File: src/rtl/falco_dmem_router_pkg.sv
// Shared types and defaults for the Falco data-memory router.
// FALCO_DMEM_ROUTER_PERF_EN (top file) enables per-target performance counters.
package falco_dmem_router_pkg;

    localparam int IDX_W   = 3;
    localparam int MAX_TGT = 8;

    // Nibble i holds the segment id of target i: tgt0=0x0, tgt1=0x1, tgt2=0x8, tgt3=0xF.
    localparam logic [31:0] DEFAULT_SEG_MAP = 32'h0000_F810;

    typedef logic [3:0] seg_id_t;

    typedef struct packed {
        logic             valid;
        logic [IDX_W-1:0] idx;
        logic             err;
    } dmem_tag_t;

    typedef enum logic {
        ST_IDLE,
        ST_WAIT
    } st_state_e;

endpackage

File: src/rtl/falco_dmem_router_seg_decode.sv
// Combinational address -> target decode: one-hot select, binary index, unmapped flag.
module falco_dmem_router_seg_decode
    import falco_dmem_router_pkg::*;
#(
    parameter int          XLEN_WIDTH = 32,
    parameter int          NUM_TGT    = 4,
    parameter int          SEG_MSB    = 31,
    parameter int          SEG_LSB    = 28,
    parameter logic [31:0] SEG_MAP    = DEFAULT_SEG_MAP,
    parameter int          DTCM_ALIAS = 1
) (
    input  logic [XLEN_WIDTH-1:0] addr,
    output logic [NUM_TGT-1:0]    sel,
    output logic [IDX_W-1:0]      idx,
    output logic                  unmapped
);

    seg_id_t seg_id;
    logic    unused_addr_bits;

    assign unused_addr_bits = ^addr;

    always_comb begin
        seg_id = addr[SEG_MSB:SEG_LSB];
        if ((DTCM_ALIAS != 0) && (addr[19:16] == 4'h1)) begin
            seg_id = 4'h1;
        end
        sel      = '0;
        idx      = '0;
        unmapped = 1'b1;
        // Scan downwards so the lowest matching target is the last one written.
        for (int i = NUM_TGT - 1; i >= 0; i--) begin
            if (SEG_MAP[4*i +: 4] == seg_id) begin
                sel      = '0;
                sel[i]   = 1'b1;
                idx      = IDX_W'(i);
                unmapped = 1'b0;
            end
        end
    end

endmodule

File: src/rtl/falco_dmem_router.sv
// LSU-to-slave data-memory router: load fan-out with tag pipeline, store FSM with timeout.
// Optional per-target counters when FALCO_DMEM_ROUTER_PERF_EN is defined.
module falco_dmem_router
    import falco_dmem_router_pkg::*;
#(
    parameter int          XLEN_WIDTH    = 32,
    parameter int          NUM_TGT       = 4,
    parameter int          SEG_MSB       = 31,
    parameter int          SEG_LSB       = 28,
    parameter logic [31:0] SEG_MAP       = DEFAULT_SEG_MAP,
    parameter int          DTCM_ALIAS    = 1,
    parameter int          LD_PIPE_DEPTH = 2,
    parameter int          ST_TIMEOUT    = 255
) (
    input  logic                          clk,
    input  logic                          rst,
    input  logic                          stall_i,
    input  logic                          core_ld_req,
    input  logic                          core_ld_kill,
    input  logic [XLEN_WIDTH-1:0]         core_ld_addr,
    output logic                          core_ld_hit,
    output logic                          core_ld_miss,
    output logic                          core_ld_done,
    output logic [XLEN_WIDTH-1:0]         core_ld_data,
    output logic                          core_ld_err,
    input  logic                          core_st_req,
    input  logic [XLEN_WIDTH-1:0]         core_st_addr,
    input  logic [XLEN_WIDTH/8-1:0]       core_st_mask,
    input  logic [XLEN_WIDTH-1:0]         core_st_data,
    output logic                          core_st_done,
    output logic                          core_st_err,
    output logic                          core_st_busy,
    output logic [NUM_TGT-1:0]            tgt_ld_req,
    output logic [NUM_TGT-1:0]            tgt_ld_kill,
    output logic [XLEN_WIDTH-1:0]         tgt_ld_addr,
    input  logic [NUM_TGT-1:0]            tgt_ld_hit,
    input  logic [NUM_TGT-1:0]            tgt_ld_miss,
    input  logic [NUM_TGT-1:0]            tgt_ld_done,
    input  logic [NUM_TGT*XLEN_WIDTH-1:0] tgt_ld_data,
    output logic [NUM_TGT-1:0]            tgt_st_req,
    output logic [XLEN_WIDTH-1:0]         tgt_st_addr,
    output logic [XLEN_WIDTH-1:0]         tgt_st_data,
    output logic [XLEN_WIDTH/8-1:0]       tgt_st_mask,
    input  logic [NUM_TGT-1:0]            tgt_st_done
`ifdef FALCO_DMEM_ROUTER_PERF_EN
    ,
    output logic [NUM_TGT*32-1:0]         perf_ld_cnt,
    output logic [NUM_TGT*32-1:0]         perf_st_cnt
`endif
);

    localparam int CNT_W = (ST_TIMEOUT > 0) ? $clog2(ST_TIMEOUT + 1) : 1;

    logic [NUM_TGT-1:0] ld_sel, st_sel;
    logic [IDX_W-1:0]   ld_idx, st_idx;
    logic               ld_unmapped, st_unmapped;

    falco_dmem_router_seg_decode #(
        .XLEN_WIDTH(XLEN_WIDTH), .NUM_TGT(NUM_TGT), .SEG_MSB(SEG_MSB),
        .SEG_LSB(SEG_LSB), .SEG_MAP(SEG_MAP), .DTCM_ALIAS(DTCM_ALIAS)
    ) u_ld_dec (
        .addr(core_ld_addr), .sel(ld_sel), .idx(ld_idx), .unmapped(ld_unmapped)
    );

    falco_dmem_router_seg_decode #(
        .XLEN_WIDTH(XLEN_WIDTH), .NUM_TGT(NUM_TGT), .SEG_MSB(SEG_MSB),
        .SEG_LSB(SEG_LSB), .SEG_MAP(SEG_MAP), .DTCM_ALIAS(DTCM_ALIAS)
    ) u_st_dec (
        .addr(core_st_addr), .sel(st_sel), .idx(st_idx), .unmapped(st_unmapped)
    );

    assign tgt_ld_req  = (rst && core_ld_req)  ? ld_sel : '0;
    assign tgt_ld_kill = (rst && core_ld_kill) ? ld_sel : '0;
    assign tgt_ld_addr = core_ld_addr;

    always_comb begin
        core_ld_hit  = ld_unmapped;
        core_ld_miss = 1'b0;
        for (int i = 0; i < NUM_TGT; i++) begin
            if (ld_sel[i]) begin
                core_ld_hit  = tgt_ld_hit[i];
                core_ld_miss = tgt_ld_miss[i];
            end
        end
    end

    dmem_tag_t tag_q [LD_PIPE_DEPTH];
    dmem_tag_t tag_d [LD_PIPE_DEPTH];
    dmem_tag_t wb_tag;

    always_comb begin
        for (int k = 0; k < LD_PIPE_DEPTH; k++) begin
            tag_d[k] = tag_q[k];
        end
        if (!stall_i) begin
            tag_d[0] = '{valid: core_ld_req & ~core_ld_kill, idx: ld_idx, err: ld_unmapped};
            for (int k = 1; k < LD_PIPE_DEPTH; k++) begin
                tag_d[k] = tag_q[k-1];
            end
        end
    end

    always_ff @(posedge clk or negedge rst) begin
        if (!rst) begin
            for (int k = 0; k < LD_PIPE_DEPTH; k++) begin
                tag_q[k] <= '0;
            end
        end else begin
            for (int k = 0; k < LD_PIPE_DEPTH; k++) begin
                tag_q[k] <= tag_d[k];
            end
        end
    end

    logic                  wb_tgt_done;
    logic [XLEN_WIDTH-1:0] wb_tgt_data;

    assign wb_tag = tag_q[LD_PIPE_DEPTH-1];

    always_comb begin
        wb_tgt_done = 1'b0;
        wb_tgt_data = '0;
        for (int i = 0; i < NUM_TGT; i++) begin
            if (wb_tag.idx == IDX_W'(i)) begin
                wb_tgt_done = tgt_ld_done[i];
                wb_tgt_data = tgt_ld_data[i*XLEN_WIDTH +: XLEN_WIDTH];
            end
        end
    end

    assign core_ld_done = wb_tag.valid & (wb_tag.err | wb_tgt_done);
    assign core_ld_err  = wb_tag.valid & wb_tag.err;
    assign core_ld_data = (wb_tag.valid && !wb_tag.err) ? wb_tgt_data : '0;

    st_state_e          state_q, state_d;
    logic [IDX_W-1:0]   idx_q, idx_d;
    logic [CNT_W-1:0]   cnt_q, cnt_d;
    logic [NUM_TGT-1:0] st_req_vec;
    logic               st_done, st_err, timeout_hit;

    assign timeout_hit = (ST_TIMEOUT != 0) && (cnt_q == CNT_W'(ST_TIMEOUT));

    always_comb begin
        state_d    = state_q;
        idx_d      = idx_q;
        cnt_d      = cnt_q;
        st_done    = 1'b0;
        st_err     = 1'b0;
        st_req_vec = '0;
        unique case (state_q)
            ST_IDLE: begin
                cnt_d = '0;
                if (core_st_req) begin
                    if (st_unmapped) begin
                        st_done = 1'b1;
                        st_err  = 1'b1;
                    end else begin
                        st_req_vec = st_sel;
                        if (|(st_sel & tgt_st_done)) begin
                            st_done = 1'b1;
                        end else begin
                            state_d = ST_WAIT;
                            idx_d   = st_idx;
                        end
                    end
                end
            end
            ST_WAIT: begin
                // Timeout wins over a same-cycle done: the request is already withdrawn.
                if (timeout_hit) begin
                    st_done = 1'b1;
                    st_err  = 1'b1;
                    state_d = ST_IDLE;
                    cnt_d   = '0;
                end else begin
                    for (int i = 0; i < NUM_TGT; i++) begin
                        st_req_vec[i] = (idx_q == IDX_W'(i));
                    end
                    if (|(st_req_vec & tgt_st_done)) begin
                        st_done = 1'b1;
                        state_d = ST_IDLE;
                        cnt_d   = '0;
                    end else if (cnt_q != {CNT_W{1'b1}}) begin
                        cnt_d = cnt_q + CNT_W'(1);
                    end
                end
            end
            default: state_d = ST_IDLE;
        endcase
    end

    always_ff @(posedge clk or negedge rst) begin
        if (!rst) begin
            state_q <= ST_IDLE;
            idx_q   <= '0;
            cnt_q   <= '0;
        end else begin
            state_q <= state_d;
            idx_q   <= idx_d;
            cnt_q   <= cnt_d;
        end
    end

    assign tgt_st_req   = rst ? st_req_vec : '0;
    assign core_st_done = rst & st_done;
    assign core_st_err  = rst & st_err;
    assign core_st_busy = core_st_req & ~core_st_done;
    assign tgt_st_addr  = core_st_addr;
    assign tgt_st_data  = core_st_data;
    assign tgt_st_mask  = core_st_mask;

`ifdef FALCO_DMEM_ROUTER_PERF_EN
    logic [IDX_W-1:0] perf_st_idx;
    assign perf_st_idx = (state_q == ST_IDLE) ? st_idx : idx_q;

    for (genvar gi = 0; gi < NUM_TGT; gi++) begin : g_perf
        logic [31:0] ld_cnt_q, ld_cnt_d, st_cnt_q, st_cnt_d;

        always_comb begin
            ld_cnt_d = ld_cnt_q + 32'(~stall_i & core_ld_req & ~core_ld_kill & ld_sel[gi]);
            st_cnt_d = st_cnt_q + 32'(core_st_done & ~core_st_err & (perf_st_idx == IDX_W'(gi)));
        end

        always_ff @(posedge clk or negedge rst) begin
            if (!rst) begin
                ld_cnt_q <= '0;
                st_cnt_q <= '0;
            end else begin
                ld_cnt_q <= ld_cnt_d;
                st_cnt_q <= st_cnt_d;
            end
        end

        assign perf_ld_cnt[gi*32 +: 32] = ld_cnt_q;
        assign perf_st_cnt[gi*32 +: 32] = st_cnt_q;
    end
`endif

endmodule

File: config.mk
export PLATFORM = ihp-sg13g2
export DESIGN_NAME = falco_dmem_router
export DESIGN_NICKNAME = d
export VERILOG_FILES = /design/src/rtl/falco_dmem_router_pkg.sv /design/src/rtl/falco_dmem_router_seg_decode.sv /design/src/rtl/falco_dmem_router.sv
export SDC_FILE = /design/constraint.sdc
export NUM_CORES = 1
export LEC_CHECK = 0
export ABC_CLOCK_PERIOD_IN_PS = 1400
export BUFFER_PORTS_ARGS = -buffer_cell sg13g2_buf_2
export CORE_MARGIN = 25
export CORE_UTILIZATION = 35
export CTS_BUF_LIST = sg13g2_buf_8
export CTS_CLUSTER_DIAMETER = 120
export CTS_CLUSTER_SIZE = 5
export DETAILED_ROUTE_END_ITERATION = 10
export PLACE_DENSITY = 0.84
export SYNTH_ARGS = -nofsm -noshare
export SYNTH_HDL_FRONTEND = slang
export SYNTH_SLANG_ARGS = --single-unit
File: constraint.sdc
create_clock -name clk -period 1.4 [get_ports clk]
set_input_delay 0.28 -clock clk [delete_from_list [all_inputs] [get_ports clk]]
set_output_delay 0.28 -clock clk [all_outputs]
set_load 0.02 [all_outputs]
# [Word-level counts from Yosys, hierarchy flattened]
# Index checks and enable logic that the tools add are counted.
[word_totals] inputBits=250 output_inout_bits=151 word_cells=122 ff_bits=22
[op_classes] bitwise=14 n_mux=70 reduce_logical=11 n_eq_ne=17 add_sub_neg=1
[op_table] operator="two-way mux 32 bit" count=5
[op_table] operator="two-way mux 4 bit" count=16
[op_table] operator="two-way mux 1 bit" count=33
[op_table] operator="two-way mux 8 bit" count=3
[op_table] operator="equality test 4 bit (first input constant)" count=4
[op_table] operator="two-way mux 2 bit" count=8
[op_table] operator="case mux 8 bit (2 select lines)" count=1
[op_table] operator="equality test 3 x 2 -> 1 bit (second input constant)" count=4
[op_table] operator="adder 8 x 1 -> 8 bit (second input constant)" count=1
[op_table] operator="bitwise AND 4 bit" count=2
[op_table] operator="equality test 1 x 4 -> 1 bit (first input constant)" count=2
[op_table] operator="equality test 4 x 1 -> 1 bit (second input constant)" count=2
[op_table] operator="equality test 8 bit (second input constant)" count=1
[op_table] operator="zero test 4 bit" count=2
[op_table] operator="!= test 8 bit (second input constant)" count=1
[op_table] operator="case mux 4 bit (2 select lines)" count=1
[op_table] operator="OR reduction 4 bit" count=2
[op_table] operator="bitwise AND 1 bit" count=6
[op_table] operator="equality test 3 x 1 -> 1 bit (second input constant)" count=2
[op_table] operator="zero test 3 bit" count=2
[op_table] operator="case mux 1 bit (2 select lines)" count=3
[op_table] operator="inverter 1 bit" count=5
[op_table] operator="!= test 4 x 1 -> 1 bit (second input constant)" count=1
[op_table] operator="AND reduction 4 bit" count=1
[op_table] operator="3 further kinds" count=5

# [Depth between registers and ports, before layout]
# Gate-level depths: netlist of run 1.
[depth] depth_word=16 depth_mapped=5 mapped_depth_nobuf=5

# [Hierarchy]
# From an unflattened synthesis of run 1, not the netlist that was laid out.
[unflattened] cells_unflattened=393 hier_area_um2=4671.2
[modules_own_cells] mod="falco_dmem_router" area_per_inst_um2=4272.1 seq_area_each_um2=1077.8 n_inst=1 cells_per_inst=351
[modules_own_cells] mod="falco_dmem_router_seg_decode (u_ld_dec)" area_per_inst_um2=203.2 seq_area_each_um2=0.0 n_inst=1 cells_per_inst=21
[modules_own_cells] mod="falco_dmem_router_seg_decode (u_st_dec)" area_per_inst_um2=196.0 seq_area_each_um2=0.0 n_inst=1 cells_per_inst=21

# [Least setup slack after synthesis of run 1]
# No wires, ideal clock.
[synth_path] kind="input-to-output" start="input port core_ld_addr[16]" end="output port core_ld_miss" slack_ns=0.128 required_ns=1.120 arrival_ns=0.992 stages=5 n_path_buf=0 cell_sequence="inv_1 -> nor4_2 -> or3_1 -> or2_1 -> nand3_1"
[synth_between] elab_chain_cells=10 word_cells_on_any_way=14 classes_between="4 x eq/ne; 9 x mux; 1 x reduce/logical"
[synth_rtl] element="from (decl)" line="falco_dmem_router.sv:20" text="input logic [XLEN_WIDTH-1:0] core_ld_addr,"
[synth_rtl] element="equality test 4 x 1 -> 1 bit *" line="falco_dmem_router_seg_decode.sv:25" text="if ((DTCM_ALIAS != 0) && (addr[19:16] == 4'h1)) begin"
[synth_rtl] element="two-way mux 4 bit *" line="falco_dmem_router_seg_decode.sv:25"
[synth_rtl] element="equality test 4 bit" line="falco_dmem_router_seg_decode.sv:33" text="if (SEG_MAP[4*i +: 4] == seg_id) begin"
[synth_rtl] element="two-way mux 4 bit (2 in a row)" line="falco_dmem_router_seg_decode.sv:33"
[synth_rtl] element="two-way mux 4 bit *" line="falco_dmem_router_seg_decode.sv:33"
[synth_rtl] element="two-way mux 1 bit (3 in a row)" line="falco_dmem_router.sv:80" text="if (ld_sel[i]) begin"
[synth_rtl] element="two-way mux 1 bit *" line="falco_dmem_router.sv:80"
[synth_rtl] element="to (decl)" line="falco_dmem_router.sv:22" text="output logic core_ld_miss,"
# Every way passes the cells marked *; elsewhere a longest branch is shown, timed or not.

# [Final worst setup path of run 1]
[layout_path] start="input port core_st_addr[30]" end="output port core_st_done"
[layout_between] elab_chain_cells=13 word_cells_on_any_way=20 classes_between="3 x eq/ne; 13 x mux; 2 x bitwise; 2 x reduce/logical"
[layout_rtl] element="from (decl)" line="falco_dmem_router.sv:27" text="input logic [XLEN_WIDTH-1:0] core_st_addr,"
[layout_rtl] element="two-way mux 4 bit *" line="falco_dmem_router_seg_decode.sv:25"
[layout_rtl] element="equality test 4 bit" line="falco_dmem_router_seg_decode.sv:33"
[layout_rtl] element="two-way mux 4 bit (4 in a row)" line="falco_dmem_router_seg_decode.sv:33"
[layout_rtl] element="bitwise AND 4 bit" line="falco_dmem_router.sv:159" text="if (|(st_sel & tgt_st_done)) begin"
[layout_rtl] element="OR reduction 4 bit" line="falco_dmem_router.sv:159"
[layout_rtl] element="two-way mux 1 bit" line="falco_dmem_router.sv:159"
[layout_rtl] element="two-way mux 1 bit *" line="falco_dmem_router.sv:154" text="if (st_unmapped) begin"
[layout_rtl] element="two-way mux 1 bit *" line="falco_dmem_router.sv:153" text="if (core_st_req) begin"
[layout_rtl] element="case mux 1 bit (2 select lines) *" line="falco_dmem_router.sv:150" text="unique case (state_q)"
[layout_rtl] element="bitwise AND 1 bit *" line="falco_dmem_router.sv:205" text="assign core_st_done = rst & st_done;"
[layout_rtl] element="to (decl)" line="falco_dmem_router.sv:30" text="output logic core_st_done,"
# Marks and branches as above.

==> results of run 1 <==
## worst reg2reg max path, stage by stage, from the launching register on
cell and delay, ns:
sg13g2_dfrbpq_2 0.22, sg13g2_mux4_1 0.25, sg13g2_nand2b_1 0.21, sg13g2_nor2_1 0.12
## routing by layer
layer / vias up / share of wire / global-route usage
Metal5: - / 0 / 0
Metal4: 0 / 0.020 / 0.001011
Metal3: 79 / 0.53 / 0.1555
Metal2: 1404 / 0.45 / 0.1782
Metal1: 1463 / - / -
## synth_stat cells, drive strengths merged
| master | n | area [um2] |
|---|---|---|
| a21o | 3 | 38.10 |
| a21oi | 8 | 72.58 |
| a221oi | 1 | 14.52 |
| a22oi | 7 | 75.94 |
| and2 | 35 | 317.5 |
| and3 | 1 | 12.70 |
| and4 | 2 | 29.03 |
| buf | 113 | 827.4 |
| dfrbpq | 19 | 930.8 |
| inv | 14 | 81.65 |
| mux2 | 2 | 36.29 |
| mux4 | 34 | 1295 |
| nand2 | 10 | 72.58 |
| nand2b | 9 | 81.65 |
| nand3 | 5 | 45.36 |
| nand3b | 1 | 12.70 |
| nand4 | 6 | 65.32 |
| nor2 | 25 | 181.4 |
| nor2b | 6 | 54.43 |
| nor3 | 4 | 36.29 |
| nor4 | 6 | 87.09 |
| o21ai | 11 | 99.79 |
| or2 | 5 | 47.17 |
| or3 | 1 | 12.70 |
| or4 | 2 | 30.84 |
| xnor2 | 2 | 29.03 |
| xor2 | 5 | 72.58 |
## worst min-delay path by stage
stage	startpoint	to	slack, ns	cells past startpoint
global route	tag_q[7]	tag_q[2]	0.32	2
global placement	tag_q[9]	tag_q[9]	0.28	2
detailed placement	tag_q[9]	tag_q[9]	0.29	2
floorplan	tag_q[9]	tag_q[9]	0.27	2
CTS	tag_q[9]	tag_q[9]	0.30	2
finish	tag_q[9]	tag_q[9]	0.30	2
## timing repair
action | in CTS | in global routing
endpoints found under the hold margin | 0 | 0
setup buffers | 1 | 9
endpoints found under the setup margin | 5 | 38
resized for setup | 1 | 15
pin swaps | 2 | 14
## registers in the layout (all words and copies together), names as in the netlist
name / flops
cnt_q: 8
state_q: 1
idx_q: 2
tag_q: 8
## cells by family (layout without fill, tap and decap cells)
| family | count (synthesis) | count (layout) | share of synthesized area |
|---|---|---|---|
| AO/OA/AOI/OAI | 30 | 30 | 0.06456 |
| buffers and inverters | 127 | 293 | 0.1950 |
| XOR/XNOR | 7 | 7 | 0.02180 |
| multiplexers | 36 | 36 | 0.2857 |
| AND/OR/NAND/NOR | 118 | 118 | 0.2332 |
| flip-flops | 19 | 19 | 0.1997 |
## layout make-up
class                   count  area (um2)  area share
repair buffers            273        2531      0.3879
clock inverters             1       5.443   0.0008343
clock buffers               5       117.9     0.01808
inverters                  14       81.65     0.01251
flip-flops and latches     19       945.3      0.1449
multi-input cells         191        2843      0.4358
## power breakdown
group | switching (mW) | internal, mW | total [mW]
clock network | 0.134 | 0.265 | 0.399
logic | 0.378 | 0.543 | 0.921
registers | 0.0430 | 0.811 | 0.854
==> flow_results.org, run 1 <==
** Clocking
- Clock tree from TritonCTS :: built
- CTS root buffer :: sg13g2_buf_8
- Counting the buffers created by CTS gives 5.
- The H-tree was split into 2 levels.
- After clock tree synthesis, the flow added hold-fix buffers numbering 0.
- At the later pin of the worst-skew pair, clock insertion delay measures 0.14 ns.
- After clock tree synthesis, the clock-pin slew on the worst setup and hold paths is 0.02 ns.
- The clock passes through at most 2 buffers.
- The clock net in this run drives a total of 19 sinks.

** Floorplan
- The initial utilization of the core area, before any placement, comes to 0.3583.
- Well-tap cell count :: 0
- Area of the core :: 13010 um2
- The die is 165.4 um wide.
- Rows :: 30
- The die covers 27360 um2.
- IO Pins :: 401
- In this run the vertical extent of the chip is 165.4 um.

** GRT
- Antenna violations before repair :: 0
- For this run, the total global-route usage over all layers was measured as 0.08323.
- Global routing finished with a remaining overflow of 0.
- Via count of the first global-routing pass :: 3075
- Entering global routing, the biggest net connects 9 pins.
- The first global-routing pass estimated 24470 um of wire.

** Placement
- The congestion estimate from routability-driven global placement came to 0.6220.
- Before CTS, the worst setup slack after placement is 0.01853 ns.
- Summing all placed instances gives a cell area of 6267 um2.
- Once placement completed, the tool counted placed cells totaling 487.
- Input and output buffers added on the ports amount to 232.
- The HPWL after detailed placement is 16610 um.

** Timing
- Setup repair after global routing could not meet its margin everywhere.
- Number of max-fanout violations in the final report :: 0
- The number of max-slew violations in the final report is 0.
- Final critical path time including I/O delays and setup :: 1.394 ns
- For the pin with the worst max-slew slack, the measured transition is 0.2229 ns.
- Post-route worst setup slack :: 0.006357 ns
- Highest attainable clock frequency :: 717.5 MHz
- Dividing the final minimum period by the clock period gives 0.9955.
- Setup violation total in the final timing report :: 0
- Hold violation total from the final report :: 0
- Total Negative Setup Slacks :: 0 ns
- Across the routed clock network, the largest skew measured is 0.001761 ns.
- Hold timing on the final database bottoms out at a slack of 0.2962 ns.
- Slew margin rel. :: 0.9111

** Status
- The run finished with clean final reports.

** Critical path
- The critical path contains buffers and inverters numbering 2 combined.
- Worst R2R Setup Slack :: 0.47 ns
- Slowest-stage cell, CP :: sg13g2_or2_1
- Length in cells of the worst reg-to-reg path :: 3
- STA classifies the critical path startpoint as an input pin.
- Maximum fanout encountered on the critical timing path :: 6
- STA classifies the critical path endpoint as an output port.
- In this design, the largest share of critical-path delay is due to simple AND/OR/NAND/NOR gates.
- STA puts the critical path data required time at 1.12 ns.
- Critical path arrival :: 1.11 ns
- The worst setup path is of the input pin to output port kind.
- The most critical setup path has its endpoint at core_st_done.
- Counting buffers and inverters, the worst setup path is 7 cells deep.
- Reg-to-Reg End :: cnt_q[3]
- On the worst path, the slowest cell contributes a delay of 0.15 ns.
- The worst register-to-register path begins at idx_q[1].
- Crit path cell chain :: buf_2, or2_1, o21ai_1, nand3b_1, and3_1, o21ai_1, buf_2
- The critical path starts at core_st_addr[30].

** Layout
- The area growth from synthesis to layout is 39.98%.
- In the final design database the tool counted 754 nets.
- Post-Layout Cell Count :: 503
- Number of antenna repair diodes :: 0
- Leading cell type in the layout, fill and taps excluded :: sg13g2_buf_2
- Final Core Density :: 0.5015
- The finished cells cover 6525 um2.
- In the layout the commonest cells are sg13g2_buf_2, sg13g2_and2_1, sg13g2_mux4_1.
- The layout has 778 filler cells.
- Of the cells placed in the final design, the portion with a size suffix greater than 1 is 0.5348.

** Routing
- After detailed routing, the number of vias per cell comes to 5.857.
- The routed layout has 2946 vias.
- Summed over all layers, the routed wires come to 18600 um.
- For this run, the detailed router's first-pass iteration total came to 4.
- Average detailed-routed wire length per instance :: 36.98 um
- The detailed router finished its first iteration with 241 violations.
- After detailed routing, the Metal3 layer carries 9816 um of wire.
- Metal2 routed wirelength after detailed routing :: 8419 um
- Number of nets with antenna violations after detailed routing :: 0
- For this run, design rule violations remaining after detail routing come to 0.
- In the detailed route, the total length drawn on Metal4 is 363 um.

** Yosys
- Net Count, Synth :: 587
- The average instance in the mapped netlist occupies 13.83 um2.
- The netlist uses 32 different library cells.
- Synth Cell Area :: 4661 um2
- After technology mapping, the gate count stands at 337.
- In this run, synthesis produced a sequential element count of 19.
- For this run, the number of Yosys warnings is 1.
- Of the synthesized area, sequential elements account for 0.1997.

** Flow run
- MaxCap Viol Count :: 0

** Power
- IR analysis of the VDD net gives a maximum drop of 0.002650 V.
- Dividing total power by cell area gives a power density of 333.2 nW/um2.
- Total power for the finished layout comes to 2.174 mW.
- Static leakage :: 452.6 nW

** Worst hold path
- Type of the tightest min-delay check :: flip-flop to flip-flop
(Power assumes the default switching activity.)
==> run 2: changes to the inputs <==
Settings changed: BUFFER_PORTS_ARGS -buffer_cell sg13g2_buf_2 to -buffer_cell sg13g2_buf_4.
==> flow_results.org, run 2 (synthesis gave the netlist of run 1 again) <==
** Status
- The flow ran to the end, but the final reports show violations.
- The checks that failed: negative setup slack.

** Timing
- Slew at the pin closest to its max-slew limit :: 0.2384 ns (+0.01543 ns)
- The maximum achievable frequency was 685.3 MHz (-4.5%).
- Post-route worst setup slack :: -0.05920 ns (-0.06556 ns)
- The final hold violation count is 0 (unchanged).
- Setup repair after global routing could not meet its margin everywhere.
- The period utilization was 1.042 (+0.04683).
- The worst hold slack across all endpoints came to 0.2900 ns (-0.006126 ns).
- The max-slew headroom at the worst pin is 0.9049 (-0.006154).
- Post-Route Skew :: 0.001789 ns (+0.00002804 ns)
- The max-fanout violation count was 0 (unchanged).
- Setup violation total in the final timing report :: 1 (+1)
- The number of max-slew violations in the final report is 0 (unchanged).
- The clock period minus final worst setup slack is 1.459 ns (+0.06556 ns).

** Power
- The worst vdd rail ir drop was 0.002381 V (-10%).
- The static leakage is 418.7 nW (-7.5%).
- Power per Cell Area :: 299.7 nW/um2 (-10%)
- Total Power :: 2.292 mW (+5.5%)

** Critical path
- The setup path with the least slack is of type flip-flop to output port.
- The maximum net fanout on the critical path came to 5 (-1).
- The worst-case register-to-register setup slack is 0.43 ns (-0.04 ns).
- The data arrival time of the critical path was 1.18 ns (+0.07 ns).
- Worst endpoint required time :: 1.12 ns (about the same)
- STA classifies the critical path endpoint as an output port.
- Startpoint type of the worst setup path :: flip-flop
- The worst register-to-register path begins at idx_q[1].
- The worst register-to-register path ends at cnt_q[1].
- The depth of the worst register-to-register path is 3 (unchanged).

** Floorplan
- Total Die Area :: 27360 um2 (unchanged)
- The number of tapcells came to 0 (unchanged).
- The floorplan core area was 13010 um2 (unchanged).
- Die Span X :: 165.4 um (unchanged)
- The chip height came to 165.4 um (unchanged).
- The placement row count is 30 (unchanged).
- IO Pins :: 401 (unchanged)
- Starting density of the core :: 0.3583 (unchanged)

** Layout
- Final Core Density :: 0.5880 (+0.08647)
- Area growth from synthesis to layout :: 64.11%
- Largest registers in the final layout :: cnt_q x8, tag_q x8, idx_q x2
- The library cell used most frequently in the layout, excluding fill and tap cells, is sg13g2_buf_4.
- Filler cell count :: 673 (-13%)
- In the layout the commonest cells are sg13g2_buf_4, sg13g2_and2_1, sg13g2_mux4_1.
- Number of antenna repair diodes :: 0 (unchanged)
- The footprint of the multi-input gates is 2830 um2 (-0.45%).
- The ratio of cells with drive above 1 in the final layout is 0.5221 (-0.01270).
- The final design area excluding fillers came to 7650 um2 (+17%).
- Final net count :: 749 (-0.66%)
- The area of all sequential standard cells was 941.7 um2 (-0.38%).

** Clocking
- The clock slew seen by the registers of the worst setup and hold paths is 0.03 ns (about the same).
- The tree is rooted in a sg13g2_buf_8.
- TritonCTS built the clock tree.
- CTS hold repair buffers :: 0 (unchanged)
- The deepest level of the CTS H-tree was 2 (unchanged).
- Clock buffers created by TritonCTS :: 5 (unchanged)
- The number of sinks handled by clock tree synthesis came to 19 (unchanged).
- Number of buffers on the longest clock path :: 2 (unchanged)
- The later-pin clock latency in the skew report is 0.14 ns (about the same).

** GRT
- The initial antenna violation count was 0 (unchanged).
- All-Layer GR Usage :: 0.08876 (+0.005531)
- The wire length of the first global-routing pass was 25920 um (+5.9%).
- Via count of the first global-routing pass :: 3180 (+3.4%)
- The overflow left after global routing came to 0 (unchanged).
- The pin count of the biggest net entering global routing is 9 (unchanged).

** Routing
- Final WL :: 19300 um (+3.8%)
- The average wire length per cell after detail routing was 38.76 um (+4.8%).
- Number of nets with antenna violations after detailed routing :: 0 (unchanged)
- Total DRC errors in the routed layout :: 0 (unchanged)
- The number of search-and-repair iterations in the first detailed-routing pass came to 4 (unchanged).
- The via count came to 2911 (-1.2%).
- Drt initial violations :: 177 (-27%)
- Vias per cell :: 5.845 (-0.20%)

** Placement
- The number of input and output port buffers inserted was 232 (unchanged).
- Pre-CTS worst setup slack :: 0.003327 ns (-0.01520 ns)
- The area after detailed placement was 7446 um2 (+19%).
- The sum of net half-perimeters after detailed placement is 17600 um (+5.9%).
- Routability congestion estimate from global placement :: 0.6212 (-0.13%)

** Worst hold path
- Type of the tightest min-delay check :: flip-flop to flip-flop
- Hold Path Depth :: 1 (-1)
- Capture endpoint of the worst hold path :: cnt_q[0]
- The worst hold path begins at cnt_q[0].

** Flow run
- MaxCap Viol Count :: 0 (unchanged)
-- run 2: changes by cell type in the layout (fill, tap and decap cells not counted), sizes merged --
cell,previous run,this run
buf,278,273
-- run 2: final cells by class --
type                       count  share of cell area
multi-input combinational    191              0.3700
clock buffer                   5             0.01542
timing repair buffer         268              0.4801
clock inverter                 1           0.0007116
sequential                    19              0.1231
inverter                      14             0.01067
-- run 2: worst max-delay path by stage --
stage | from | end | slack (ns) | cells past startpoint
6_report | cnt_q[4] | core_st_done | -0.06 | 6
5_1_grt | cnt_q[4] | core_st_done | -0.11 | 6
4_1_cts | cnt_q[4] | core_st_done | -0.03 | 6
3_5_place_dp | core_st_addr[28] | core_st_done | 0.003 | 7
3_3_place_gp | core_st_addr[30] | core_st_done | 0.07 | 7
2_1_floorplan | core_ld_addr[16] | core_ld_miss | 0.13 | 5
-- run 2: timing repair --
action                                  4_1_cts  5_1_grt
endpoints found under the setup margin        6       31
resized for setup                             3       12
pin swaps                                     2        9
setup buffers                                 1        3
-- run 2: report_power, final --
part / switching, mW / internal, mW
sequential: 0.0442 / 0.807
combinational: 0.381 / 0.658
clock: 0.137 / 0.265
total: 0.562 / 1.73
-- run 2: per-layer routing --
metal   vias up  part of all wire  wire length (um)  track usage
Metal5        -                 0                 0            0
Metal4        0            0.0084               163    0.0005057
Metal3       53              0.53             10320       0.1688
Metal2     1402              0.46              8813       0.1868
Metal1     1456                 -                 -            -
-- run 2: critical path, stage by stage (launching register included) --
cell             delay [ns]
sg13g2_dfrbpq_2        0.21
sg13g2_nand4_1         0.13
sg13g2_o21ai_1         0.16
sg13g2_or2_1           0.16
sg13g2_nand3_1         0.10
sg13g2_o21ai_1         0.14
sg13g2_buf_4           0.14
-- run 2: through the flow --
step,instances,setup TNS [ns]
finish,498,-0.05920
global route,498,-0.2826
CTS,495,-0.02606
detailed placement,488,0
global placement,488,0
floorplan,337,0
==> run 3: changes to the inputs <==
Settings changed: PLACE_DENSITY 0.84 to 0.95.
==> flow_results.org, run 3 (synthesis gave the netlist of run 1 again) <==
** Status
- Result of the run :: finished, violations left
- Violated checks :: negative setup slack

** Floorplan
- The chip height is 165.4 um (unchanged).
- The floorplan core area came to 13010 um2 (unchanged).
- Well-tap cell count :: 0 (unchanged)
- The number of top-level design ports is 401 (unchanged).
- The placement row count came to 30 (unchanged).
- The floorplan die area was 27360 um2 (unchanged).
- Starting density of the core :: 0.3583 (unchanged)
- The die width was 165.4 um (unchanged).

** Timing
- Highest attainable clock frequency :: 687.2 MHz (+0.27%)
- Setup repair after global routing missed its margin :: true
- Final clock period utilization by the worst path :: 1.039 (-0.002855)
- The transition time of the tightest slew-check pin was 0.2656 ns (+0.02723 ns).
- Number of max-fanout violations in the final report :: 0 (unchanged)
- The final hold violation count is 0 (unchanged).
- The worst hold slack across all endpoints was 0.2870 ns (-0.003035 ns).
- Post-route worst setup slack :: -0.05520 ns (+0.003997 ns)
- Final max-slew violation count :: 0 (unchanged)
- The worst clock skew came to 0.001818 ns (+0.00002936 ns).
- The max-slew headroom at the worst pin is 0.8941 (-0.01086).
- Setup violation total in the final timing report :: 1 (unchanged)
- The clock period minus final worst setup slack is 1.455 ns (-0.003997 ns).

** Clocking
- Clock-pin slew on the worst setup and hold paths :: 0.02 ns (about the same)
- In this run the clock root is driven by a sg13g2_buf_8.
- The quantity of hold-fixing buffers added after cts came to 0 (unchanged).
- Clock latency reported for the late side of the worst-skew pair :: 0.14 ns (about the same)
- The number of CTS-inserted buffers was 5 (unchanged).
- The deepest level of the CTS H-tree came to 2 (unchanged).
- Number of buffers on the longest clock path :: 2 (unchanged)
- The number of sinks handled by clock tree synthesis is 19 (unchanged).
- Clock tree from TritonCTS :: built

** Routing
- The via count is 2974 (+2.2%).
- Number of nets with antenna violations after detailed routing :: 0 (unchanged)
- Drt initial violations :: 189 (+6.8%)
- The number of search-and-repair iterations in the first detailed-routing pass was 4 (unchanged).
- Vias per cell :: 5.948 (+1.8%)
- Total DRC errors in the routed layout :: 0 (unchanged)
- The final wirelength is 19680 um (+2.0%).
- Average detailed-routed wire length per instance :: 39.36 um (+1.6%)

** GRT
- The overflow left after global routing was 0 (unchanged).
- The initial antenna violation count is 0 (unchanged).
- Maximum number of pins on one net before global-route repair :: 9 (unchanged)
- The number of global-route vias before repair was 3163 (-0.53%).
- The global-route total usage across every layer came to 0.09001 (+0.001254).
- Global-route wire length before repair :: 26200 um (+1.1%)

** Critical path
- Endpoint kind of the worst setup timing path :: output port
- The required time of the worst setup path was 1.12 ns (about the same).
- Maximum fanout encountered on the critical timing path :: 6 (+1)
- STA classifies the critical path startpoint as an input pin.
- Start-to-end type of the worst setup path :: input pin to output port
- Critical path arrival :: 1.18 ns (about the same)

** Layout
- The library cells used most frequently in the layout, excluding fill and tap cells, are sg13g2_buf_4, sg13g2_and2_1, sg13g2_mux4_1.
- The number of cells in the finished layout apart from fillers is 500 (+0.40%).
- The number of nets in the layout is 751 (+0.27%).
- Number of antenna repair diodes :: 0 (unchanged)
- Largest registers in the final layout :: cnt_q x8, tag_q x8, idx_q x2
- Leading cell type in the layout, fill and taps excluded :: sg13g2_buf_4
- The ratio of cells with drive above 1 in the final layout came to 0.5240 (+0.001912).
- From synthesis to final layout, the design area changed by 66.41%.

** Worst hold path
- The min-delay analysis places its worst path in the category flip-flop to flip-flop.

** Placement
- The final weighted congestion in routability-driven placement is 0.6408 (+3.2%).
- The post-place setup slack is 0.005904 ns (+0.002577 ns).
- Number of cells in the design after placement :: 489 (+0.20%)
- Post-DP HPWL :: 17870 um (+1.5%)
- Input/output buffers :: 232 (unchanged)

** Power
- The static leakage is 418.8 nW (about the same).
- The switching power summed over all nets came to 0.5661 mW (+0.76%).
- Share of power burned in the clock network :: 0.174 (about the same)
- Power share of the combinational group :: 0.461 (+0.008)
- Switching Share :: 0.2442 (-0.0009109)
- Internal power component :: 1.752 mW (+1.3%)
- Power per Cell Area :: 298.9 nW/um2 (-0.26%)
- Max rail drop VDD :: 0.002186 V (-8.2%)
- The register share of total power was 0.365 (-0.007).
- The overall power is 2.318 mW (+1.1%).

** Flow run
- MaxCap Viol Count :: 0 (unchanged)
-- run 3: final cells by class --
type                            instances  area (um2)
Clock buffer                            5       117.9
Timing Repair Buffer                  270        3770
Inverter                               14       81.65
Sequential cell                        19       939.9
Clock inverter                          1       5.443
Multi-Input combinational cell        191        2841
Fill cell                             652        5253
-- run 3: metrics by stage --
stage	utilization	instance area, um2	setup TNS (ns)
finish	0.5962	7757	-0.05520
global route	0.5962	7757	-0.2133
CTS	0.5877	7646	-0.01167
detailed placement	0.5768	7504	0
global placement	0.5768	7504	0
floorplan	-	4661	0
-- run 3: final timing paths --
kind / start / end / slack, ns / cells after the start
setup / recovery: core_st_addr[30] / core_st_done / -0.06 / 7
hold / removal: tag_q[9] / tag_q[9] / 0.29 / 2
setup reg to reg: cnt_q[2] / cnt_q[7] / 0.41 / 5
hold reg to reg: tag_q[9] / tag_q[9] / 0.29 / 2
max in group asynchronous: rst / tag_q[0] / 0.68 / 3
min in group asynchronous: rst / cnt_q[4] / 0.33 / 1
-- run 3: what timing repair did --
| action | in CTS | in global routing |
|---|---|---|
| gates resized for setup | 2 | 14 |
| gates cloned | 0 | 0 |
| setup endpoints to repair | 2 | 37 |
| setup buffers | 2 | 4 |
| pin swaps | 3 | 6 |
-- run 3: metal layers --
metal / GRT usage / routed length (um) / part of all wire
Metal5: 0 / 0 / 0
Metal4: 0.0008429 / 375 / 0.019
Metal2: 0.1910 / 8865 / 0.45
Metal3: 0.1697 / 10440 / 0.53
-- run 3: worst max-delay path, cell delays in order --
cell and delay, ns:
sg13g2_buf_4 0.07, sg13g2_or2_1 0.15, sg13g2_o21ai_1 0.17, sg13g2_nand3b_1 0.14
sg13g2_and3_1 0.12, sg13g2_o21ai_1 0.11, sg13g2_buf_4 0.14
-- run 3: power by group through the flow --
stage | logic, mW | clock network, mW | registers [mW]
2_1_floorplan | 0.664 | 0 | 0.835
3_3_place_gp | 1.03 | 0 | 0.846
3_5_place_dp | 1.05 | 0 | 0.848
4_1_cts | 1.06 | 0.411 | 0.846
5_1_grt | 1.14 | 0.440 | 0.852
6_report | 1.07 | 0.403 | 0.846
